File: src/rtl/modn_seq_pkg.sv
// Shared FSM encoding and legal-modulus bounds for the modn_seq counter.
package modn_seq_pkg;

   typedef enum logic [2:0] {
      S_IDLE  = 3'd0,
      S_ARMED = 3'd1,
      S_RUN   = 3'd2,
      S_HOLD  = 3'd3,
      S_DONE  = 3'd4
   } state_t;

   localparam int MOD_MIN = 2;

endpackage

File: src/rtl/modn_core.sv
// Wrap counter 0..modv-1 with synchronous clear (priority) and enable.
module modn_core #(
   parameter int CW = 5
) (
   input  logic          clk,
   input  logic          rst,
   input  logic          clr,
   input  logic          en,
   input  logic [CW-1:0] modv,
   output logic [CW-1:0] out,
   output logic          tc
);

   logic [CW-1:0] cnt;
   logic          wrap;

   assign wrap = (cnt == modv - CW'(1));
   assign tc   = en & wrap;
   assign out  = cnt;

   always_ff @(posedge clk) begin
      if (rst || clr) begin
         cnt <= '0;
      end else if (en) begin
         cnt <= wrap ? '0 : cnt + CW'(1);
      end
   end

endmodule

File: src/rtl/modn_seq.sv
// Configurable modulo-N sequencer. Optional macro MODN_SEQ_PERIODS_EN adds
// the cfg_periods port, a programmed period count and the DONE state.
module modn_seq
   import modn_seq_pkg::*;
#(
   parameter  int NMAX = 17,
   parameter  int PW   = 8,
   localparam int CW   = (NMAX > 2) ? $clog2(NMAX) : 1
) (
   input  logic          clk,
   input  logic          rst,
   input  logic          cfg_valid,
   output logic          cfg_ready,
   input  logic [CW-1:0] cfg_mod,
`ifdef MODN_SEQ_PERIODS_EN
   input  logic [PW-1:0] cfg_periods,
`endif
   input  logic          start,
   input  logic          stop,
   input  logic          pause,
   output logic [CW-1:0] out,
   output logic          tc,
   output logic          busy,
   output logic          done,
   output logic          cfg_err
);

   state_t        state, nxt;
   logic [CW-1:0] m_q;
   logic [PW-1:0] per_q;
   logic [PW-1:0] pcnt;
   logic [PW-1:0] pcnt_nxt;
   logic          cfg_ok;
   logic          ld_cfg, err_nxt, pcnt_clr, pcnt_inc;
   logic          core_clr, core_en, core_tc;

   function automatic logic [PW-1:0] sat_inc(input logic [PW-1:0] v);
      return (&v) ? v : v + PW'(1);
   endfunction

   assign cfg_ok    = (int'(cfg_mod) >= MOD_MIN) && (int'(cfg_mod) <= NMAX);
   assign pcnt_nxt  = sat_inc(pcnt);
   assign cfg_ready = (state == S_IDLE) || (state == S_ARMED);
   assign busy      = (state == S_RUN) || (state == S_HOLD);
   assign tc        = core_tc;

   always_ff @(posedge clk) begin
      if (rst) begin
         state   <= S_IDLE;
         m_q     <= '0;
         cfg_err <= 1'b0;
         pcnt    <= '0;
      end else begin
         state   <= nxt;
         cfg_err <= err_nxt;
         if (ld_cfg) m_q <= cfg_mod;
         if (pcnt_clr)      pcnt <= '0;
         else if (pcnt_inc) pcnt <= pcnt_nxt;
      end
   end

`ifdef MODN_SEQ_PERIODS_EN
   always_ff @(posedge clk) begin
      if (rst)         per_q <= '0;
      else if (ld_cfg) per_q <= cfg_periods;
   end
   assign done = (state == S_DONE);
`else
   assign per_q = '0;
   assign done  = 1'b0;
`endif

   // Handshake outranks start; stop outranks pause; the counter keeps its
   // enable during stop so a coincident tc is still visible.
   always_comb begin
      nxt      = state;
      ld_cfg   = 1'b0;
      err_nxt  = 1'b0;
      pcnt_clr = 1'b0;
      pcnt_inc = 1'b0;
      core_clr = 1'b0;
      core_en  = 1'b0;
      case (state)
         S_IDLE, S_ARMED: begin
            if (cfg_valid) begin
               if (cfg_ok) begin
                  ld_cfg = 1'b1;
                  nxt    = S_ARMED;
               end else begin
                  err_nxt = 1'b1;
               end
            end else if (start && state == S_ARMED) begin
               nxt      = S_RUN;
               core_clr = 1'b1;
               pcnt_clr = 1'b1;
            end
         end
         S_RUN: begin
            core_en = !pause;
            if (stop) begin
               nxt      = S_ARMED;
               core_clr = 1'b1;
            end else if (pause) begin
               nxt = S_HOLD;
            end else if (core_tc) begin
               pcnt_inc = 1'b1;
               if (per_q != '0 && pcnt_nxt == per_q) nxt = S_DONE;
            end
         end
         S_HOLD: begin
            if (stop) begin
               nxt      = S_ARMED;
               core_clr = 1'b1;
            end else if (!pause) begin
               nxt = S_RUN;
            end
         end
         S_DONE:  nxt = S_ARMED;
         default: nxt = S_IDLE;
      endcase
   end

   modn_core #(.CW(CW)) u_core (
      .clk  (clk),
      .rst  (rst),
      .clr  (core_clr),
      .en   (core_en),
      .modv (m_q),
      .out  (out),
      .tc   (core_tc)
   );

endmodule

File: config.mk
export PLATFORM = ihp-sg13g2
export DESIGN_NAME = modn_seq
export DESIGN_NICKNAME = d
export VERILOG_FILES = /design/src/rtl/modn_seq_pkg.sv /design/src/rtl/modn_core.sv /design/src/rtl/modn_seq.sv
export SDC_FILE = /design/constraint.sdc
export NUM_CORES = 1
export LEC_CHECK = 0
export BUFFER_PORTS_ARGS = -buffer_cell sg13g2_buf_2
export CAP_MARGIN = 10
export CORE_AREA = 20 20 83 86
export DETAILED_ROUTE_END_ITERATION = 10
export DIE_AREA = 0 0 103 106
export GPL_TIMING_DRIVEN = 0
export PLACE_DENSITY = 0.67
export RECOVER_POWER = 100
export SLEW_MARGIN = 10
export SYNTH_ARGS = -nofsm -noshare
export SYNTH_HDL_FRONTEND = slang
export SYNTH_SLANG_ARGS = --single-unit
File: constraint.sdc
create_clock -name clk -period 0.85 [get_ports clk]
set_input_delay 0.0425 -clock clk [delete_from_list [all_inputs] [get_ports clk]]
set_output_delay 0.0425 -clock clk [all_outputs]
set_load 0.05 [all_outputs]
==> results of run 1 <==
[cell usage in the layout (no fill, tap or decap), types with 2 or more instances in the layout]
cell      netlist  layout
inv_1           3       3
xnor2_1         5       5
nand2b_1        3       3
a22oi_1         2       2
mux2_1          5       5
nor3_2          3       4
xor2_1          5       5
dfrbpq_1       13       5
nand2_1         6       6
nor2b_1         9       9
buf_1           2      19
o21ai_1         3       3
a21oi_1         5       5
nor3_1          9       8
dfrbpq_2        0       8
tiehi           1      13
buf_8           0       2
buf_2           0      15
nor2_1          6       6
[cells in the mapped netlist]
library cell	instances	area, um2
dfrbpq_1	13	637
nor2b_1	9	81.6
nor3_1	9	81.6
nand2_1	6	43.5
nor2_1	6	43.5
a21oi_1	5	45.4
mux2_1	5	90.7
xnor2_1	5	72.6
xor2_1	5	72.6
inv_1	3	16.3
nand2b_1	3	27.2
nor3_2	3	49.0
o21ai_1	3	27.2
a22oi_1	2	21.7
buf_1	2	14.5
a221oi_1	1	14.5
and2_1	1	9.07
buf_4	1	14.5
nand2_2	1	10.9
nand2b_2	1	14.5
nand3_1	1	9.07
nand4_1	1	10.9
nor4_1	1	10.9
tiehi	1	7.26
tielo	1	7.26
[through the flow]
step	total power, mW	setup slack (ps)	hold WS (ps)
5_1_grt	1.25	-289	17.3
4_1_cts	1.22	-233	7.37
3_5_place_dp	1.01	-294	202
3_3_place_gp	1.00	-152	237
6_report	1.20	-192	12.3
2_1_floorplan	0.968	-342	151
[cell type report]
type	count	area (um2)	share of cell area
buffer	2	14.5	0.00773
clock buffer	3	27.2	0.0145
clock inverter	1	5.44	0.00290
inverter	3	29.0	0.0155
multi-input combinational	68	755	0.402
sequential	13	651	0.347
tie	14	102	0.0541
timing repair buffer	32	294	0.157
[worst max-delay path: stages (launching register included)]
cell      delay, ps
dfrbpq_2        220
xor2_1          140
mux2_1          180
a22oi_1         100
nor3_2           70
buf_1           110
nor3_1           90
[kinds of logic after synthesis]
family                 after synthesis  share of synthesized area
AO/OA/AOI/OAI                       11                     0.0759
XOR/XNOR                            10                      0.101
buffers and inverters                6                     0.0316
flip-flops                          13                      0.444
multiplexers                         5                     0.0633
other                                2                     0.0101
AND/OR/NAND/NOR                     42                      0.273
[flip-flops by register name, summed over array words and instances, names as in the netlist]
register / count
m_q: 5
state: 2
cfg_err: 1
u_core.out: 5
[how the worst max path moves through the flow]
stage,startpoint,endpoint,slack (ps),cells after the start
CTS,m_q[1]$_SDFFE_PP0P_,tc,-230,5
global route,u_core.out[2]$_SDFFE_PP0P_,tc,-290,6
detailed placement,state[1]$_SDFFE_PP0P_,u_core.out[4]$_SDFFE_PP0P_,-290,6
floorplan,u_core.out[4]$_SDFFE_PP0P_,u_core.out[1]$_SDFFE_PP0P_,-340,5
global placement,m_q[0]$_SDFFE_PP0P_,tc,-150,5
finish,m_q[2]$_SDFFE_PP0P_,u_core.out[3]$_SDFFE_PP0P_,-190,6
[where the power goes]
group          internal, mW  total (mW)  switching, mW
registers             0.845       0.856         0.0105
clock network        0.0745       0.197          0.123
logic                0.0712       0.147         0.0760
[layer usage]
layer / global-route usage / routed length (um)
Metal2: 0.0851 / 1380
Metal3: 0.0609 / 1210
Metal4: 0 / 28
Metal5: 0 / 0
[repair_timing]
action,in CTS,in global routing
hold endpoints to repair,0,0
setup endpoints to repair,14,12
pin swaps,6,4
setup buffers,11,1
gates resized for setup,13,2
==> flow_metrics.env, run 1 <==
export IMPL_tns_ps=-1580
export IMPL_r2r_start="m_q[2]$_SDFFE_PP0P_"
export IMPL_setup_viol=12
export IMPL_antenna_found_initial=0
export IMPL_overflow=0
export IMPL_power_density_nw_per_um2=639
export IMPL_area_delta_synth_final_pct=31.0
export IMPL_drcViolationCount=0
export IMPL_max_freq_ghz=0.959
export IMPL_gp_congestion=0.496
export IMPL_dieArea_um2=10900
export IMPL_vias=672
export IMPL_place_hpwl_um=2100
export IMPL_synth_cells=89
export IMPL_worst_slew_pin_slew_ps=236
export IMPL_cap_violations=0
export IMPL_whs_endpoint="m_q[0]$_SDFFE_PP0P_"
export IMPL_initial_utilization=0.380
export IMPL_critPathMaxFanout=5
export IMPL_reg2reg_slack_ps=-190
export IMPL_portBuffers=18
export IMPL_ctsHoldBuffers=0
export IMPL_ff2ff_path_depth=6
export IMPL_fp_row_count=16
export IMPL_synth_seq_cells=13
export IMPL_drv_fanout=0
export IMPL_tap_cells=0
export IMPL_chipHeight_um=106
export IMPL_critPathLaunchType="register"
export IMPL_grt_pass1_wl_um=4230
export IMPL_grt_setup_unrepaired="true"
export IMPL_leakage_nw=126
export IMPL_postPlaceCellArea_um2=1730
export IMPL_crit_arrival_ps=1080
export IMPL_syn_area_um2=1430
export IMPL_drv_slew=0
export IMPL_yosysWarnings=1
export IMPL_cp_required_ps=890
export IMPL_yosysSeqAreaShare=0.444
export IMPL_clock_root_buffer="buf_2"
export IMPL_cts_tree="done"
export IMPL_vdd_drop_max_v=0.00683
export IMPL_drt_total_wl_um=2620
export IMPL_crit_path_end_kind="register"
export IMPL_worstHoldStart="rst"
export IMPL_synth_distinct_cells=25
export IMPL_fin_util=0.498
export IMPL_ios=21
export IMPL_clk_pin_slew_worst_paths_ps=70
export IMPL_cts_made_buffers=3
export IMPL_cts_sinks=13
export IMPL_fillers=231
export IMPL_finalCritPeriodShare=1.23
export IMPL_drt_iter0_drc=27
export IMPL_status="finished with violations"
export IMPL_grt_total_usage=0.0356
export IMPL_setup_slack_ps=-192
export IMPL_htree_levels=1
export IMPL_drtAntennaViolNets=0
export IMPL_hold_path_class="primary input to register"
export IMPL_finalHoldViolCount=0
export IMPL_drive_above_1_share=0.250
export IMPL_worstReg2RegEnd="u_core.out[3]$_SDFFE_PP0P_"
export IMPL_drt_vias_per_instance=4.94
export IMPL_n_antenna_cell=0
export IMPL_design_area_um2=1880
export IMPL_finClkSkew_ps=4.00
export IMPL_cts_buffer_depth=2
export IMPL_layout_min_cycle_time_ps=1040
export IMPL_instances_no_fill=136
export IMPL_holdPathStages=2
export IMPL_layout_nets=148
export IMPL_wl_per_cell_um=19.3
export IMPL_fp_dieW_um=103
export IMPL_clk_latency_ps=170
export IMPL_grt_max_degree=9
export IMPL_grt_pass1_vias=750
export IMPL_critPathKind="register to register"
export IMPL_violations="setup timing"
export IMPL_relSlewSlack=0.906
export IMPL_place_inst=121
export IMPL_avgSynthCellArea_um2=16.1
export IMPL_drt_pass1_iter_count=3
export IMPL_core_area_um2=3770
(Power assumes the default switching activity.)
==> run 2, diff against run 1 <==
--- a/config.mk
+++ b/config.mk
@@ -13,6 +13,7 @@
 export GPL_TIMING_DRIVEN = 0
 export PLACE_DENSITY = 0.67
 export RECOVER_POWER = 100
+export SKIP_LAST_GASP = 1
 export SLEW_MARGIN = 10
 export SYNTH_ARGS = -nofsm -noshare
 export SYNTH_HDL_FRONTEND = slang
==> flow_metrics.env, run 2 (same netlist as run 1, synthesis figures left out) <==
export IMPL_status="finished with violations"
export IMPL_violations="setup timing"
export IMPL_grt_max_degree=9
export IMPL_worstReg2RegEnd="u_core.out[3]$_SDFFE_PP0P_"
export IMPL_fp_row_count=16
export IMPL_finalHoldViolCount=0
export IMPL_drt_vias_per_instance=5.13
export IMPL_ctsHoldBuffers=0
export IMPL_reg2reg_slack_ps=-230
export IMPL_path_delay_family="simple AND/OR/NAND/NOR gates"
export IMPL_core_area_um2=3770
export IMPL_portBuffers=18
export IMPL_leakage_nw=126
export IMPL_htree_levels=1
export IMPL_multiInputGateArea_um2=755
export IMPL_drtAntennaViolNets=0
export IMPL_power_mw=1.20
export IMPL_dieArea_um2=10900
export IMPL_crit_path_end_kind="output port"
export IMPL_finalCritPeriodShare=1.27
export IMPL_max_freq_ghz=0.923
export IMPL_whs_endpoint="m_q[0]$_SDFFE_PP0P_"
export IMPL_fillers=235
export IMPL_cts_sinks=13
export IMPL_drt_total_wl_um=2700
export IMPL_critPathKind="register to output port"
export IMPL_grt_total_usage=0.0357
export IMPL_cts_made_buffers=3
export IMPL_power_density_nw_per_um2=648
export IMPL_most_common_layout_cells="buf_1, buf_2, tiehi"
export IMPL_clk_pin_slew_worst_paths_ps=80
export IMPL_crit_chain="nor2b_1, mux2_1, a22oi_1, nor3_2, buf_8"
export IMPL_place_inst=121
export IMPL_setup_viol=11
export IMPL_drcViolationCount=0
export IMPL_metal2Wirelength_um=1420
export IMPL_antenna_found_initial=0
export IMPL_chipHeight_um=106
export IMPL_vias=687
export IMPL_finClkSkew_ps=7.28
export IMPL_cts_buffer_depth=2
export IMPL_drt_iter0_drc=43
export IMPL_cts_tree="done"
export IMPL_clock_root_buffer="buf_2"
export IMPL_fp_dieW_um=103
export IMPL_area_delta_synth_final_pct=29.5
export IMPL_n_antenna_cell=0
export IMPL_grt_pass1_vias=748
export IMPL_layout_min_cycle_time_ps=1080
export IMPL_final_common_cell="buf_1"
export IMPL_hold_worst_slack_ps=8.58
export IMPL_worstHoldStart="rst"
export IMPL_cpPeakStageDelay_ps=240
export IMPL_vdd_drop_max_v=0.00545
export IMPL_cp_required_ps=810
export IMPL_critPathMaxFanout=6
export IMPL_drv_slew=0
export IMPL_place_hpwl_um=2100
export IMPL_worst_path_buf_inv=1
export IMPL_routed_wl_metal3_um=1220
export IMPL_critPathLaunchType="register"
export IMPL_r2r_start="u_core.out[2]$_SDFFE_PP0P_"
export IMPL_setup_slack_ps=-233
export IMPL_overflow=0
export IMPL_grt_pass1_wl_um=4230
export IMPL_instances_no_fill=134
export IMPL_relSlewSlack=0.907
export IMPL_postPlaceCellArea_um2=1730
export IMPL_crit_arrival_ps=1040
export IMPL_ios=21
export IMPL_grt_setup_unrepaired="true"
export IMPL_gp_congestion=0.496
export IMPL_drv_fanout=0
export IMPL_design_area_um2=1860
export IMPL_tap_cells=0
export IMPL_clk_latency_ps=180
export IMPL_initial_utilization=0.380
export IMPL_drive_above_1_share=0.246
export IMPL_ff2ff_path_depth=6
export IMPL_hold_path_class="primary input to register"
export IMPL_cap_violations=0
export IMPL_drt_pass1_iter_count=4
export IMPL_slowest_stage="dfrbpq_2"
export IMPL_wl_metal4_um=57
export IMPL_crit_path_start="u_core.out[1]$_SDFFE_PP0P_"
export IMPL_worst_slew_pin_slew_ps=234
export IMPL_holdPathStages=2
export IMPL_layout_nets=146
export IMPL_wl_per_cell_um=20.1
export IMPL_regArea_um2=651
-- run 2: changes by cell type in the layout (fill, tap and decap cells not counted) --
cell / delta
buf_1: -1
buf_4: -1
-- run 2: layer usage --
layer,global-route usage,vias up,part of all wire
Metal4,0,0,0.021
Metal3,0.0602,10,0.45
Metal1,-,387,-
Metal2,0.0864,290,0.53
Metal5,0,-,0
-- run 2: how the worst max path moves through the flow --
stage	to	slack, ps	depth (start not counted)
detailed placement	u_core.out[4]$_SDFFE_PP0P_	-290	6
global placement	tc	-150	5
CTS	tc	-230	5
finish	tc	-230	5
global route	tc	-310	5
floorplan	u_core.out[1]$_SDFFE_PP0P_	-340	5
-- run 2: area by class of cell --
type                            instances  share of cell area
Multi-Input combinational cell         68               0.407
Sequential cell                        13               0.351
Timing Repair Buffer                   30               0.147
Tie cell                               14              0.0547
Inverter                                3              0.0156
Clock buffer                            3              0.0147
Buffer                                  2             0.00782
Clock inverter                          1             0.00293
-- run 2: worst reg2reg max path, stage by stage, from the launching register on --
cell,delay [ps]
dfrbpq_2,220
xor2_1,150
mux2_1,200
a22oi_1,100
nor3_2,70
buf_1,110
nor3_1,90
-- run 2: what timing repair did --
item / in CTS / in global routing
setup endpoints to repair: 14 / 12
resized for setup: 11 / 2
setup buffers: 11 / 0
pin swaps: 6 / 7
-- run 2: report_power, final --
part / internal (mW) / total [mW] / switching, mW
Combinational: 0.0699 / 0.145 / 0.0749
Clock: 0.0746 / 0.201 / 0.126
Sequential: 0.845 / 0.857 / 0.0121
Total: 0.989 / 1.20 / 0.213
-- run 2: metrics by stage --
step / util / setup TNS, ps / worst slack [ps]
detailed placement: 0.458 / -2510 / -294
global route: 0.492 / -2280 / -314
global placement: 0.454 / -832 / -152
floorplan: - / -2310 / -342
CTS: 0.500 / -1480 / -233
finish: 0.492 / -1400 / -233
==> run 3, diff against run 2 <==
--- a/config.mk
+++ b/config.mk
@@ -7,9 +7,9 @@
 export LEC_CHECK = 0
 export BUFFER_PORTS_ARGS = -buffer_cell sg13g2_buf_2
 export CAP_MARGIN = 10
-export CORE_AREA = 20 20 83 86
+export CORE_AREA = 18 18 81 84
 export DETAILED_ROUTE_END_ITERATION = 10
-export DIE_AREA = 0 0 103 106
+export DIE_AREA = 0 0 99 102
 export GPL_TIMING_DRIVEN = 0
 export PLACE_DENSITY = 0.67
 export RECOVER_POWER = 100
==> flow_metrics.env, run 3 (same netlist as run 1, synthesis figures left out) <==
export IMPL_power_density_nw_per_um2=626
export IMPL_dieArea_um2=10100
export IMPL_violations="setup timing"
export IMPL_cts_buffer_depth=2
export IMPL_most_common_layout_cells="buf_1, buf_2, tiehi"
export IMPL_hold_worst_slack_ps=63.4
export IMPL_wl_per_cell_um=19.0
export IMPL_finClkSkew_ps=5.87
export IMPL_n_antenna_cell=0
export IMPL_clk_pin_slew_worst_paths_ps=70
export IMPL_drcViolationCount=0
export IMPL_crit_path_start="m_q[4]$_SDFFE_PP0P_"
export IMPL_place_hpwl_um=2030
export IMPL_cts_made_buffers=3
export IMPL_worst_slew_pin_slew_ps=221
export IMPL_tap_cells=0
export IMPL_grt_pass1_wl_um=4370
export IMPL_chipHeight_um=102
export IMPL_fp_dieW_um=99
export IMPL_power_mw=1.21
export IMPL_ff2ff_path_depth=6
export IMPL_vias=674
export IMPL_drive_above_1_share=0.261
export IMPL_drv_slew=0
export IMPL_relSlewSlack=0.912
export IMPL_drt_total_wl_um=2630
export IMPL_critPathLaunchType="register"
export IMPL_ios=21
export IMPL_overflow=0
export IMPL_drt_pass1_iter_count=4
export IMPL_grt_total_usage=0.0393
export IMPL_r2r_start="m_q[2]$_SDFFE_PP0P_"
export IMPL_core_area_um2=4010
export IMPL_portBuffers=18
export IMPL_layout_nets=150
export IMPL_cts_tree="done"
export IMPL_grt_setup_unrepaired="true"
export IMPL_initial_utilization=0.357
export IMPL_gp_congestion=0.491
export IMPL_design_area_um2=1930
export IMPL_cap_violations=0
export IMPL_clock_root_buffer="buf_2"
export IMPL_finalHoldViolCount=0
export IMPL_status="finished with violations"
export IMPL_grt_pass1_vias=724
export IMPL_hold_path_class="primary input to register"
export IMPL_grt_max_degree=9
export IMPL_setup_slack_ps=-215
export IMPL_holdPathStages=3
export IMPL_postPlaceCellArea_um2=1730
export IMPL_drv_fanout=0
export IMPL_leakage_nw=137
export IMPL_worstHoldStart="cfg_mod[4]"
export IMPL_fp_row_count=17
export IMPL_finalCritPeriodShare=1.25
export IMPL_antenna_found_initial=0
export IMPL_drt_vias_per_instance=4.88
export IMPL_drtAntennaViolNets=0
export IMPL_htree_levels=1
export IMPL_clk_latency_ps=180
export IMPL_crit_arrival_ps=1020
export IMPL_drt_iter0_drc=30
export IMPL_tns_ps=-1310
export IMPL_vdd_drop_max_v=0.00382
export IMPL_area_delta_synth_final_pct=34.7
export IMPL_crit_path_end_kind="output port"
export IMPL_setup_viol=11
export IMPL_max_freq_ghz=0.939
export IMPL_critPathMaxFanout=3
export IMPL_layout_min_cycle_time_ps=1060
export IMPL_cp_required_ps=810
export IMPL_cts_sinks=13
export IMPL_critPathKind="register to output port"
export IMPL_final_common_cell="buf_1"
==> run 3: cell types whose count changed in the layout (fill, tap and decap cells not counted), sizes merged <==
| cell | change |
|---|---|
| dlygate4sd3 | +1 |
| buf | +3 |
==> run 3: timing repair <==
item / in CTS / in global routing
setup buffers: 11 / 2
hold endpoints to repair: 0 / 1
gates cloned: 0 / 0
hold buffers: 0 / 1
setup endpoints to repair: 14 / 12
resized for setup: 13 / 1
pin swaps: 9 / 5
==> run 3: metal layers <==
layer   track usage  wire (um)  vias up
Metal1            -          -      395
Metal5            0          0        -
Metal3       0.0661       1210        8
Metal2       0.0936       1400      271
Metal4            0         15        0
==> run 3: report_power, final <==
part | total [mW] | switching [mW] | internal (mW)
Clock | 0.202 | 0.127 | 0.0746
Combinational | 0.150 | 0.0748 | 0.0750
Sequential | 0.857 | 0.0119 | 0.845
==> run 3: critical path, stage by stage, from the launching register on <==
cell,delay [ps]
dfrbpq_2,220
xor2_1,150
and2_1,120
a221oi_1,90
nor3_2,150
buf_8,120
==> run 3: worst paths after layout <==
| kind | end | slack, ps |
|---|---|---|
| worst max-delay path | tc | -210 |
| worst min-delay path | m_q[4]$_SDFFE_PP0P_ | 60 |
| worst max register to register | u_core.out[4]$_SDFFE_PP0P_ | -210 |
| worst min register to register | m_q[4]$_SDFFE_PP0P_ | 340 |
==> run 3: per-stage QoR <==
stage | util | std cells | setup WS [ps]
global route | 0.481 | 138 | -336
CTS | 0.475 | 135 | -228
detailed placement | 0.431 | 121 | -273
finish | 0.481 | 138 | -215
global placement | 0.427 | 119 | -148
floorplan | - | 101 | -342
==> run 3: layout make-up <==
cell class	instances	area, um2
Tie cell	14	102
Clock inverter	1	5.44
Sequential cell	13	651
Timing Repair Buffer	34	339
Multi-Input combinational cell	68	762
Clock buffer	3	27.2
Fill cell	258	2080
Inverter	3	29.0
Buffer	2	14.5
